$ cat src/rtl/fetch_pkg.sv
// Shared constants and entry layout for the instruction-fetch front end.
package fetch_pkg;

    localparam int unsigned INSTR_BYTES   = 4;
    localparam int unsigned INSTR_W       = 32;
    localparam int unsigned DEFAULT_XLEN  = 32;

    // Decode-queue entry for the default 32-bit core; the top builds the same
    // layout at its own XLEN.
    typedef struct packed {
        logic [DEFAULT_XLEN-1:0] pc;
        logic [INSTR_W-1:0]      instr;
    } fetch_entry_t;

endpackage

$ cat src/rtl/fetch_fifo.sv
// Synchronous FIFO with single-cycle flush, generic entry type and occupancy count.
// The head is read combinationally from storage; DEPTH must be a power of two.
module fetch_fifo #(
    parameter type         entry_t = logic [31:0],
    parameter int unsigned DEPTH   = 4,
    localparam int unsigned PW     = $clog2(DEPTH),
    localparam int unsigned CW     = $clog2(DEPTH + 1)
) (
    input  logic          clk,
    input  logic          rst,
    input  logic          flush,
    input  logic          push,
    input  entry_t        push_data,
    input  logic          pop,
    output entry_t        head,
    output logic [CW-1:0] count,
    output logic          empty,
    output logic          full
);

    localparam logic [CW-1:0] FULL_CNT = DEPTH[CW-1:0];

    entry_t        mem_q [DEPTH];
    logic [PW-1:0] wr_ptr_q, wr_ptr_d;
    logic [PW-1:0] rd_ptr_q, rd_ptr_d;
    logic [CW-1:0] count_q, count_d;

    assign head  = mem_q[rd_ptr_q];
    assign count = count_q;
    assign empty = (count_q == '0);
    assign full  = (count_q == FULL_CNT);

    // Pointer and occupancy next-state; flush wins over push/pop.
    always_comb begin
        wr_ptr_d = wr_ptr_q;
        rd_ptr_d = rd_ptr_q;
        count_d  = count_q;
        if (flush) begin
            wr_ptr_d = '0;
            rd_ptr_d = '0;
            count_d  = '0;
        end else begin
            if (push) wr_ptr_d = wr_ptr_q + PW'(1);
            if (pop)  rd_ptr_d = rd_ptr_q + PW'(1);
            if (push && !pop)      count_d = count_q + CW'(1);
            else if (pop && !push) count_d = count_q - CW'(1);
        end
    end

    // Pointer and count registers.
    always_ff @(posedge clk or negedge rst) begin
        if (!rst) begin
            wr_ptr_q <= '0;
            rd_ptr_q <= '0;
            count_q  <= '0;
        end else begin
            wr_ptr_q <= wr_ptr_d;
            rd_ptr_q <= rd_ptr_d;
            count_q  <= count_d;
        end
    end

    // Entry storage; cleared on reset so the idle head reads as zero.
    always_ff @(posedge clk or negedge rst) begin
        if (!rst) begin
            mem_q <= '{default: '0};
        end else if (push && !flush) begin
            mem_q[wr_ptr_q] <= push_data;
        end
    end

    // Overflow/underflow guards; a flush legitimately discards everything.
    assert property (@(posedge clk) disable iff (!rst) !(push && full && !pop && !flush));
    assert property (@(posedge clk) disable iff (!rst) !(pop && empty && !flush));

endmodule

$ cat src/rtl/fetch_queue.sv
// Instruction-fetch front end: PC generator, latency-tolerant imem request/response
// interface and a DEPTH-entry instruction queue feeding decode. Redirects flush the
// queue and arm a drop counter that swallows responses still in flight.
module fetch_queue
    import fetch_pkg::*;
#(
    parameter int unsigned     XLEN     = 32,
    parameter int unsigned     DEPTH    = 4,
    parameter logic [XLEN-1:0] RESET_PC = '0
) (
    input  logic            clk,
    input  logic            rst,
    output logic            imem_req_valid,
    input  logic            imem_req_ready,
    output logic [XLEN-1:0] imem_addr,
    input  logic            imem_rsp_valid,
    input  logic [31:0]     imem_rsp_data,
    input  logic            redirect_valid,
    input  logic [XLEN-1:0] redirect_pc,
    output logic            instr_valid,
    input  logic            instr_ready,
    output logic [31:0]     instr,
    output logic [XLEN-1:0] pc,
    output logic [XLEN-1:0] pc_plus_4
);

    localparam int unsigned   CW     = $clog2(DEPTH + 1);
    localparam logic [CW:0]   QDEPTH = DEPTH[CW:0];
    localparam logic [XLEN-1:0] STEP = XLEN'(INSTR_BYTES);

    typedef struct packed {
        logic [XLEN-1:0] pc;
        logic [31:0]     instr;
    } entry_t;
    typedef logic [XLEN-1:0] addr_t;

    logic [XLEN-1:0] fetch_pc_q, fetch_pc_d;
    logic [CW-1:0]   drop_q, drop_d;
    logic [CW-1:0]   outstanding, q_count;
    logic [CW:0]     credit_used;
    logic            req_fire, rsp_stale, q_push, q_pop;
    logic            q_empty, q_full, pcf_empty, pcf_full;
    entry_t          q_head, q_wdata;
    addr_t           pcf_head;

    // Issue/accept decisions. A request is only issued when a queue slot is reserved
    // for its response, so the queue can never overflow.
    always_comb begin
        credit_used    = {1'b0, outstanding} + {1'b0, q_count};
        imem_req_valid = rst && !redirect_valid && (credit_used < QDEPTH);
        req_fire       = imem_req_valid && imem_req_ready;
        rsp_stale      = (drop_q != '0);
        q_push         = imem_rsp_valid && !rsp_stale && !redirect_valid;
        q_pop          = instr_valid && instr_ready;
        q_wdata        = '{pc: pcf_head, instr: imem_rsp_data};
    end

    // Fetch PC and drop-counter next state; redirect overrides sequential fetch.
    always_comb begin
        fetch_pc_d = fetch_pc_q;
        drop_d     = drop_q;
        if (redirect_valid) begin
            fetch_pc_d = redirect_pc & ~XLEN'(3);
            // A response landing this cycle is discarded here, so it is not counted.
            drop_d     = outstanding - CW'(imem_rsp_valid);
        end else begin
            if (req_fire) fetch_pc_d = fetch_pc_q + STEP;
            if (imem_rsp_valid && rsp_stale) drop_d = drop_q - CW'(1);
        end
    end

    // Fetch PC and drop-counter registers.
    always_ff @(posedge clk or negedge rst) begin
        if (!rst) begin
            fetch_pc_q <= RESET_PC;
            drop_q     <= '0;
        end else begin
            fetch_pc_q <= fetch_pc_d;
            drop_q     <= drop_d;
        end
    end

    // Decode-facing outputs come straight from the queue head.
    always_comb begin
        imem_addr   = fetch_pc_q;
        instr_valid = !q_empty;
        instr       = q_head.instr;
        pc          = q_head.pc;
        pc_plus_4   = q_head.pc + STEP;
    end

    fetch_fifo #(
        .entry_t(entry_t),
        .DEPTH  (DEPTH)
    ) u_queue (
        .clk      (clk),
        .rst      (rst),
        .flush    (redirect_valid),
        .push     (q_push),
        .push_data(q_wdata),
        .pop      (q_pop),
        .head     (q_head),
        .count    (q_count),
        .empty    (q_empty),
        .full     (q_full)
    );

    // In-flight address FIFO; its occupancy is the outstanding-request count. It is
    // never flushed: stale responses still pop their address.
    fetch_fifo #(
        .entry_t(addr_t),
        .DEPTH  (DEPTH)
    ) u_inflight (
        .clk      (clk),
        .rst      (rst),
        .flush    (1'b0),
        .push     (req_fire),
        .push_data(fetch_pc_q),
        .pop      (imem_rsp_valid),
        .head     (pcf_head),
        .count    (outstanding),
        .empty    (pcf_empty),
        .full     (pcf_full)
    );

    assert property (@(posedge clk) disable iff (!rst) imem_rsp_valid |-> !pcf_empty);
    assert property (@(posedge clk) disable iff (!rst) req_fire |-> !pcf_full);
    assert property (@(posedge clk) disable iff (!rst) q_push |-> (!q_full || q_pop));
    assert property (@(posedge clk) disable iff (!rst) drop_q <= outstanding);

endmodule

$ cat config.mk
export PLATFORM = ihp-sg13g2
export DESIGN_NAME = fetch_queue
export DESIGN_NICKNAME = d
export VERILOG_FILES = /design/src/rtl/fetch_pkg.sv /design/src/rtl/fetch_fifo.sv /design/src/rtl/fetch_queue.sv
export SDC_FILE = /design/constraint.sdc
export NUM_CORES = 1
export LEC_CHECK = 0
export BUFFER_PORTS_ARGS = -buffer_cell sg13g2_buf_2
export CAP_MARGIN = 20
export CORE_AREA = 24 24 314 317
export DETAILED_ROUTE_END_ITERATION = 10
export DIE_AREA = 0 0 338 341
export MAX_ROUTING_LAYER = Metal4
export PLACE_DENSITY = 0.71
export SKIP_LAST_GASP = 1
export SYNTH_ARGS = -nofsm -noshare
export SYNTH_HDL_FRONTEND = slang
export SYNTH_HIERARCHICAL = 1
export SYNTH_SLANG_ARGS = --single-unit
$ cat constraint.sdc
create_clock -name clk -period 5.05 [get_ports clk]
set_clock_uncertainty 0.15 [all_clocks]
set_input_delay 0 -clock clk [delete_from_list [all_inputs] [get_ports clk]]
set_output_delay 0 -clock clk [all_outputs]
set_load 0.02 [all_outputs]
==> results of run 1 <==
==> through the flow <==
step	utilization [%]	setup WS [ps]	cell area (sq um)
floorplan	-	3050	37400
global placement	46.3	2210	38600
detailed placement	46.3	2200	38600
CTS	51.4	1860	42800
global route	51.4	1690	42800
finish	51.4	1920	42800
==> worst reg2reg max path: stages, from the launching register on <==
cell,delay (ps)
dfrbpq_1,180
nor2b_1,100
nand2b_1,90
nor3_1,90
buf_1,210
nand2b_2,160
nor3_2,220
buf_1,270
buf_1,270
buf_1,300
buf_1,300
mux2_1,220
==> flip-flops by register name, indices dropped and copies added (netlist names) <==
signal	flops
drop_q	3
imem_addr	30
u_inflight/count	3
u_inflight/mem_q	128
u_inflight/rd_ptr_q	2
u_inflight/wr_ptr_q	2
u_queue/count	3
u_queue/mem_q	256
u_queue/rd_ptr_q	2
u_queue/wr_ptr_q	2
==> routing by layer <==
metal,track usage [%],vias up,routed length (um)
Metal1,-,6266,-
Metal4,0,0,292
Metal3,12.7,77,31600
Metal5,-,-,0
Metal2,18.3,5959,36100
==> path summary, 6_finish.rpt <==
check,startpoint,to,slack (ps),cells past startpoint
setup / recovery,u_queue/rd_ptr_q[0],pc_plus_4[31],1920,9
hold / removal,imem_req_ready,imem_addr[7],50,5
setup reg to reg,drop_q[0],u_queue/mem_q[220],2360,11
hold reg to reg,u_queue/mem_q[176],u_queue/mem_q[176],160,1
max in group asynchronous,rst,u_queue/mem_q[208],2560,10
min in group asynchronous,rst,u_inflight/mem_q[110],220,2
==> power by group through the flow <==
stage	sequential [mW]	clock (mW)	combinational (mW)
floorplan	5.52	0	1.37
global placement	5.56	0	1.97
detailed placement	5.58	0	1.99
CTS	5.54	2.86	2.05
global route	5.58	2.98	2.17
finish	5.54	2.84	2.01
==> what timing repair did <==
action | CTS | global route
hold buffers | 77 | 0
setup buffers | 0 | 0
hold endpoints to repair | 172 | 0
==> layout make-up <==
class	count	area [sq um]	share of cell area, %
Sequential cell	431	21100	49.3
Multi-Input combinational cell	803	14200	33.1
Timing Repair Buffer	460	4390	10.3
Clock buffer	65	2950	6.89
Inverter	19	103	0.242
Tie cell	11	79.8	0.186
Clock inverter	1	5.44	0.0127
==> summary.txt, run 1 <==
Power
  – PwrDens: 243 nW/um^2
  – Total power: 10.4 mW
  – Internal: 8.28 mW
  – Clock power share: between 20% and 30%
  – Leakage: 2880 nW
  – Switching Share: 20.3%
  – Seq pwr share: 53.3%
  – Combinational fraction of design power: 19.3%
  – P_sw: 2.11 mW
  – Maximum VDD drop: 5.00 mV

Place
  – Placed insts: 1647
  – Port bufs: between 150 and 200
  – HPWL after DPL: slightly above 50000 um
  – RePlAce Congestion: 0.670

Clocking
  – Htree depth: 3
  – Clock tree buffer depth: 3
  – Clk Latency, worst-skew pair: 280 ps
  – Root Buffer: buf_16
  – Clock Sinks: 431
  – TritonCTS Buffers: 63
  – TritonCTS clock tree: built
  – Clk pin slew, worst setup/hold paths: about 30 ps
  – CTS resizes: 0

Layout
  – Commonest non-fill, non-tap cell in the layout: dfrbpq_1
  – Share of layout cells above drive strength 1: between 10% and 20%
  – Filler cell count: between 4000 and 5000
  – Commonest cells after routing, fill and taps aside: 431 x dfrbpq_1, 392 x mux2_1, 196 x buf_2, 187 x buf_1, 96 x mux4_1
  – Area growth, synth to finish: 14.6%
  – Nets@finish: about 1900
  – Finished Layout Cells: approximately 1800
  – Diodes inserted: 0

Die
  – Row count: 76
  – Die area: 115000 sq um
  – Floorplan core area: 83300 sq um
  – Die X: 338 um
  – I/O pin count: 200
  – Initial core utilization: between 40% and 50%
  – Num tapcells: 0
  – Die Height: 341 um

Logic synthesis
  – Synth warn: 5
  – Mean Syn Cell Area: 27.9 sq um
  – Mapped Area: 37300 sq um
  – Syn Inst Count: 1340

STA
  – WHS: ~53 ps
  – Post-layout min period: 3130 ps
  – Final setup viols: 0
  – Period utilization: 62.1%
  – Unrepaired setup endpoints after global routing: false
  – Final hold vios: 0
  – Worst-margin pin slew: 460 ps
  – Rel. slew slack: between 80 and 90%
  – Pins over their fanout limit: 0
  – Slew Viols, Final: 0
  – Setup TNS: 0 ps
  – Fmax: 0.319 GHz

Route
  – Residual DRC: 0
  – Final wirelength: roughly 68000 um
  – Total iterations of the first detailed-routing run: 4
  – Drt wl/cell: between 30 and 40 um
  – Vias/cell: slightly below 7
  – Initial DRC count: between 500 and 600
  – DRT antenna net count: 0
  – DR vias: between 10000 and 15000

Global route
  – Total congestion overflow: 0
  – Vias in the first global route: around 14000
  – Largest net degree at the start of global routing: 11
  – Total GRT Usage: 10.5%
  – First-pass GRT wire length: 104000 um
  – Initial antenna violation count: 0

Worst setup path
  – Worst-path maximum fanout: 8
  – Critical-path top delay cell: buf_1
  – Biggest cell delay along the critical path: 400 ps
  – Crit path kind: reg2out
  – WP buf/inv: 3
  – Most frequent CP cell: buf_1
  – Crit start category: flip-flop
  – Worst setup EP type: output port
  – Critical Path RT: approximately 5000 ps
  – Crit path max-delay family: simple AND/OR/NAND/NOR gates
  – Critical path arrival: 2980 ps
  – Worst path cell trace: buf_1, buf_1, mux4_1, and4_1, nand3_1, nor4_1, nand2_1, xnor2_1, buf_2

Outcome
  – Status: completed

Min path
  – Worst Hold Class: in2reg

Run
  – Max Cap Violations: 0
(Power assumes the default switching activity.)
==> inputs of run 2 (changes only) <==
- PLACE_DENSITY: 0.71 -> 0.74
- clock period: 5.05 -> 2.51 ns (I/O delays scaled with it)
==> summary.txt, run 2 (same netlist as run 1, synthesis figures left out) <==
Outcome
  – Status: completed

Worst setup path
  – Critical path arrival: 2190 ps (-790 ps)
  – Crit path kind: reg2out
  – Worst-path maximum fanout: 8 (unchanged)
  – Crit start category: flip-flop
  – R2r worst-path depth: 9 (-2)
  – Critical Path RT: 2360 ps (-2540 ps)
  – Worst setup EP type: output port

Power
  – Maximum VDD drop: 6.12 mV (+22%)
  – Leakage: 2860 nW (-0.56%)
  – Seq pwr share: 53.1% (-0.2 points)
  – Clock power share: 27.4% (about the same)
  – Internal: 16.7 mW (+100%)
  – Switching Share: 20.5% (+0.23 points)
  – P_sw: 4.30 mW (+100%)
  – PwrDens: 488 nW/um^2 (+100%)
  – Combinational fraction of design power: 19.5% (+0.2 points)

Layout
  – Fin util: 51.7% (+0.26 points)
  – Diodes inserted: 0 (unchanged)
  – Commonest non-fill, non-tap cell in the layout: dfrbpq_1
  – Max reg flops: 256 (unchanged)
  – Area growth, synth to finish: 15.2%
  – Nets@finish: 1878 (+1.0%)
  – Finished Layout Cells: 1809 (+1.1%)
  – Share of layout cells above drive strength 1: 17.2% (+1.3 points)
  – Design area: 43000 sq um (+0.51%)
  – Commonest cells after routing, fill and taps aside: 431 x dfrbpq_1, 392 x mux2_1, 217 x buf_2, 179 x buf_1, 96 x mux4_1
  – Filler cell count: 4198 (+0.62%)
  – Top reg by flops: u_queue/mem_q

Min path
  – Worst Hold Class: in2reg
  – Hold path depth: 5 (unchanged)

Route
  – Residual DRC: 0 (unchanged)
  – DRT antenna net count: 0 (unchanged)
  – Initial DRC count: 488 (-3.0%)
  – Metal4 wire length: 770 um (+160%)
  – Total iterations of the first detailed-routing run: 4 (unchanged)
  – DRT Metal2 WL: 37300 um (+3.3%)
  – Final wirelength: 69300 um (+1.9%)
  – DR vias: 12500 (+1.3%)
  – Vias/cell: 6.89 (+0.19%)
  – Drt wl/cell: 38.3 um (+0.84%)
  – Wire length on Metal3: 31200 um (-1.2%)

Clocking
  – Root Buffer: buf_16
  – Clock Sinks: 431 (unchanged)
  – Clk Latency, worst-skew pair: 280 ps (about the same)
  – TritonCTS Buffers: 63 (unchanged)
  – Clk pin slew, worst setup/hold paths: 20 ps (about the same)
  – Clock tree buffer depth: 3 (unchanged)
  – Htree depth: 3 (unchanged)
  – TritonCTS clock tree: built

Run
  – Max Cap Violations: 0 (unchanged)

Die
  – Num tapcells: 0 (unchanged)
  – I/O pin count: 200 (unchanged)
  – Die X: 338 um (unchanged)
  – Die area: 115000 sq um (unchanged)
  – Row count: 76 (unchanged)
  – Initial core utilization: 44.8% (unchanged)
  – Floorplan core area: 83300 sq um (unchanged)
  – Die Height: 341 um (unchanged)

Global route
  – Total GRT Usage: 10.5% (+0.015 points)
  – First-pass GRT wire length: 105000 um (about the same)
  – Total congestion overflow: 0 (unchanged)
  – Vias in the first global route: 13800 (-0.85%)
  – Initial antenna violation count: 0 (unchanged)
  – Largest net degree at the start of global routing: 11 (unchanged)

Place
  – HPWL after DPL: 50900 um (+0.95%)
  – Dpl ws: 344 ps (-1860 ps)
  – RePlAce Congestion: 0.663 (-1.1%)
  – Port bufs: 195 (unchanged)
  – Placed insts: 1661 (+0.85%)
  – Placed instance area: 38800 sq um (+0.43%)

STA
  – Period utilization: 93.3%
  – Setup TNS: 0 ps (unchanged)
  – Final setup viols: 0 (unchanged)
  – Final hold vios: 0 (unchanged)
  – Worst-margin pin slew: 435 ps (-25.3 ps)
  – Post-layout min period: 2340 ps
  – Fmax: between 0.4 and 0.5 GHz
  – Rel. slew slack: 82.7% (+1.0 points)
  – Slew Viols, Final: 0 (unchanged)
  – Setup WS post-layout: 167 ps (-1750 ps)
  – Pins over their fanout limit: 0 (unchanged)
==> run 2: power groups by stage <==
stage	logic (mW)	registers, mW	clock network, mW
4_1_cts	4.13	11.1	5.78
6_report	4.10	11.1	5.75
5_1_grt	4.38	11.2	6.02
3_3_place_gp	3.97	11.2	0
2_1_floorplan	2.75	11.1	0
3_5_place_dp	4.02	11.2	0
==> run 2: metal layers <==
| metal | GRT usage [%] | share of wire, % |
|---|---|---|
| Metal2 | 18.6 | 54 |
| Metal4 | 0.0146 | 1.1 |
| Metal5 | - | 0 |
| Metal3 | 12.5 | 45 |
==> run 2: critical path, cell delays in order (launching register included) <==
cell and delay [ps]:
dfrbpq_1 220, buf_2 200, buf_2 260, buf_1 280, buf_2 260, buf_2 230
mux4_1 330, buf_2 130
==> run 2: area by class of cell <==
class / count / area (sq um) / area share, %
Clock buffer: 65 / 2950 / 6.85
Clock inverter: 1 / 5.44 / 0.0126
Inverter: 19 / 103 / 0.240
Multi-Input combinational cell: 803 / 14200 / 32.9
Sequential cell: 431 / 21100 / 49.1
Tie cell: 11 / 79.8 / 0.186
Timing Repair Buffer: 479 / 4610 / 10.7
==> run 2: stage by stage <==
step	hold WS, ps	total power [mW]
after CTS	19.5	21.0
final	80.0	21.0
after detailed placement	23.5	15.2
after global placement	21.4	15.1
after floorplan	-68.8	13.8
after global routing	46.5	21.6
==> run 2: path summary, 6_finish.rpt <==
check | start | to | slack (ps)
worst max-delay path | u_queue/rd_ptr_q[0] | instr[21] | 170
worst max register to register | u_inflight/count[2] | u_inflight/mem_q[35] | 380
worst min-delay path | imem_req_ready | imem_addr[5] | 80
min in group asynchronous | rst | u_queue/mem_q[247] | 390
max in group asynchronous | rst | u_inflight/mem_q[5] | 560
worst min register to register | u_inflight/mem_q[90] | u_inflight/mem_q[90] | 160
==> run 2: repair_timing <==
item / in CTS / in global routing
hold buffers: 77 / 0
setup endpoints to repair: 0 / 19
setup buffers: 0 / 5
endpoints found under the hold margin: 166 / 0
resized for setup: 0 / 5
==> inputs of run 3 (changes only) <==
- RECOVER_POWER: unset -> 50
==> summary.txt, run 3 (same netlist as run 1, synthesis figures left out) <==
Outcome
  – Status: completed

Place
  – RePlAce Congestion: 0.663 (unchanged)
  – HPWL after DPL: 50900 um (unchanged)
  – Dpl ws: 344 ps (unchanged)
  – Port bufs: 195 (unchanged)

Clocking
  – Clock Sinks: 431 (unchanged)
  – Clock tree buffer depth: 3 (unchanged)
  – Root Buffer: buf_16
  – TritonCTS clock tree: built
  – Clk Latency, worst-skew pair: 280 ps (about the same)
  – Htree depth: 3 (unchanged)
  – TritonCTS Buffers: 63 (unchanged)
  – Clk pin slew, worst setup/hold paths: 30 ps (about the same)

Run
  – Max Cap Violations: 0 (unchanged)

Power
  – Leakage: 2860 nW (about the same)
  – Total power: 20.9 mW (-0.24%)
  – PwrDens: 488 nW/um^2 (+0.12%)
  – Maximum VDD drop: 6.11 mV (-0.15%)

Worst setup path
  – Critical path arrival: 2200 ps (about the same)
  – Worst-path maximum fanout: 8 (unchanged)
  – Crit path kind: reg2out
  – Crit start category: flip-flop
  – Critical Path RT: 2360 ps (about the same)
  – Worst setup EP type: output port

STA
  – Final hold vios: 0 (unchanged)
  – Post-layout min period: 2350 ps (+8.76 ps)
  – Period utilization: 93.7% (+0.35 points)
  – Setup WS post-layout: 159 ps (-8.76 ps)
  – Rel. slew slack: 75.0% (-7.7 points)
  – Fmax: 0.425 GHz (-0.37%)
  – Final setup viols: 0 (unchanged)
  – Worst-margin pin slew: 627 ps (+192 ps)
  – WHS: 55.1 ps (-24.9 ps)
  – Slew Viols, Final: 0 (unchanged)
  – Pins over their fanout limit: 0 (unchanged)

Die
  – Die X: 338 um (unchanged)
  – Die area: 115000 sq um (unchanged)
  – Die Height: 341 um (unchanged)
  – Initial core utilization: 44.8% (unchanged)
  – Row count: 76 (unchanged)
  – Num tapcells: 0 (unchanged)
  – I/O pin count: 200 (unchanged)
  – Floorplan core area: 83300 sq um (unchanged)

Global route
  – GRT Metal4 Usage: 0.0146% (unchanged)
  – Total congestion overflow: 0 (unchanged)
  – Gr busiest metal: Metal2
  – Vias in the first global route: 13800 (unchanged)
  – First-pass GRT wire length: 105000 um (unchanged)
  – Largest net degree at the start of global routing: 11 (unchanged)
  – Total GRT Usage: 10.5% (unchanged)
  – Metal3 GRT Util: 12.5% (unchanged)
  – Metal2 usage: 18.6% (unchanged)
  – Initial antenna violation count: 0 (unchanged)

Route
  – DRT antenna net count: 0 (unchanged)
  – Initial DRC count: 508 (+4.1%)
  – Total iterations of the first detailed-routing run: 8 (+4)
  – Vias/cell: 6.91 (+0.39%)
  – DR vias: 12500 (+0.39%)
  – Final wirelength: 69400 um (+0.13%)
  – Residual DRC: 0 (unchanged)
  – Drt wl/cell: 38.4 um (+0.13%)

Layout
  – Area growth, synth to finish: 14.8%
  – Nets@finish: 1878 (unchanged)
  – Commonest cells after routing, fill and taps aside: 431 x dfrbpq_1, 392 x mux2_1, 244 x buf_1, 152 x buf_2, 96 x mux4_1
  – Diodes inserted: 0 (unchanged)
  – Commonest non-fill, non-tap cell in the layout: dfrbpq_1
  – Top reg by flops: u_queue/mem_q
  – Max reg flops: 256 (unchanged)
  – Share of layout cells above drive strength 1: 13.3% (-3.9 points)

Min path
  – Worst Hold Class: in2reg
==> run 3: worst paths after layout <==
path                                      from                   to  slack [ps]  depth (start not counted)
min reg2reg                u_inflight/mem_q[5]  u_inflight/mem_q[5]         160                          1
max reg2reg                       imem_addr[5]        imem_addr[20]         230                          6
max in group asynchronous                  rst  u_inflight/mem_q[5]         400                          8
max                        u_queue/rd_ptr_q[0]            instr[21]         160                          7
min                             redirect_valid     u_queue/count[0]          60                          5
min in group asynchronous                  rst    u_queue/mem_q[58]         520                          3
==> run 3: per-stage QoR <==
| stage | TNS [ps] | cells | utilization, % | instance area, sq um |
|---|---|---|---|---|
| 2_1_floorplan | 0 | 1350 | - | 37400 |
| 3_3_place_gp | 0 | 1661 | 46.5 | 38800 |
| 3_5_place_dp | 0 | 1661 | 46.5 | 38800 |
| 4_1_cts | 0 | 1804 | 51.6 | 43000 |
| 5_1_grt | -9.08 | 1809 | 51.5 | 42900 |
| 6_report | 0 | 1809 | 51.5 | 42900 |
==> run 3: metal layers <==
layer   share of wire (%)  routed length (um)
Metal3                 45               31400
Metal2                 54               37400
Metal4               0.92                 639
Metal5                  0                   0
==> run 3: timing repair <==
item / in CTS / in global routing
hold endpoints to repair: 166 / 0
setup buffers: 0 / 5
endpoints found under the setup margin: 0 / 19
hold buffers: 77 / 0
resized for setup: 0 / 5
==> run 3: final cells by class <==
type / instances / area [sq um]
clock buffer: 65 / 2950
timing repair buffer: 479 / 4490
tie: 11 / 79.8
fill: 4227 / 40400
sequential: 431 / 21100
inverter: 19 / 103
multi-input combinational: 803 / 14100
clock inverter: 1 / 5.44
==> run 3: power by group <==
| part | internal (mW) | total (mW) | switching [mW] |
|---|---|---|---|
| clock | 3.76 | 5.75 | 1.99 |
| combinational | 2.15 | 4.04 | 1.89 |
| sequential | 10.7 | 11.1 | 0.426 |
| total | 16.6 | 20.9 | 4.30 |
==> run 3: worst max-delay path: stages (launching register included) <==
cell	delay (ps)
dfrbpq_1	220
buf_2	200
buf_2	260
buf_1	280
buf_2	260
buf_2	230
mux4_1	330
buf_2	130
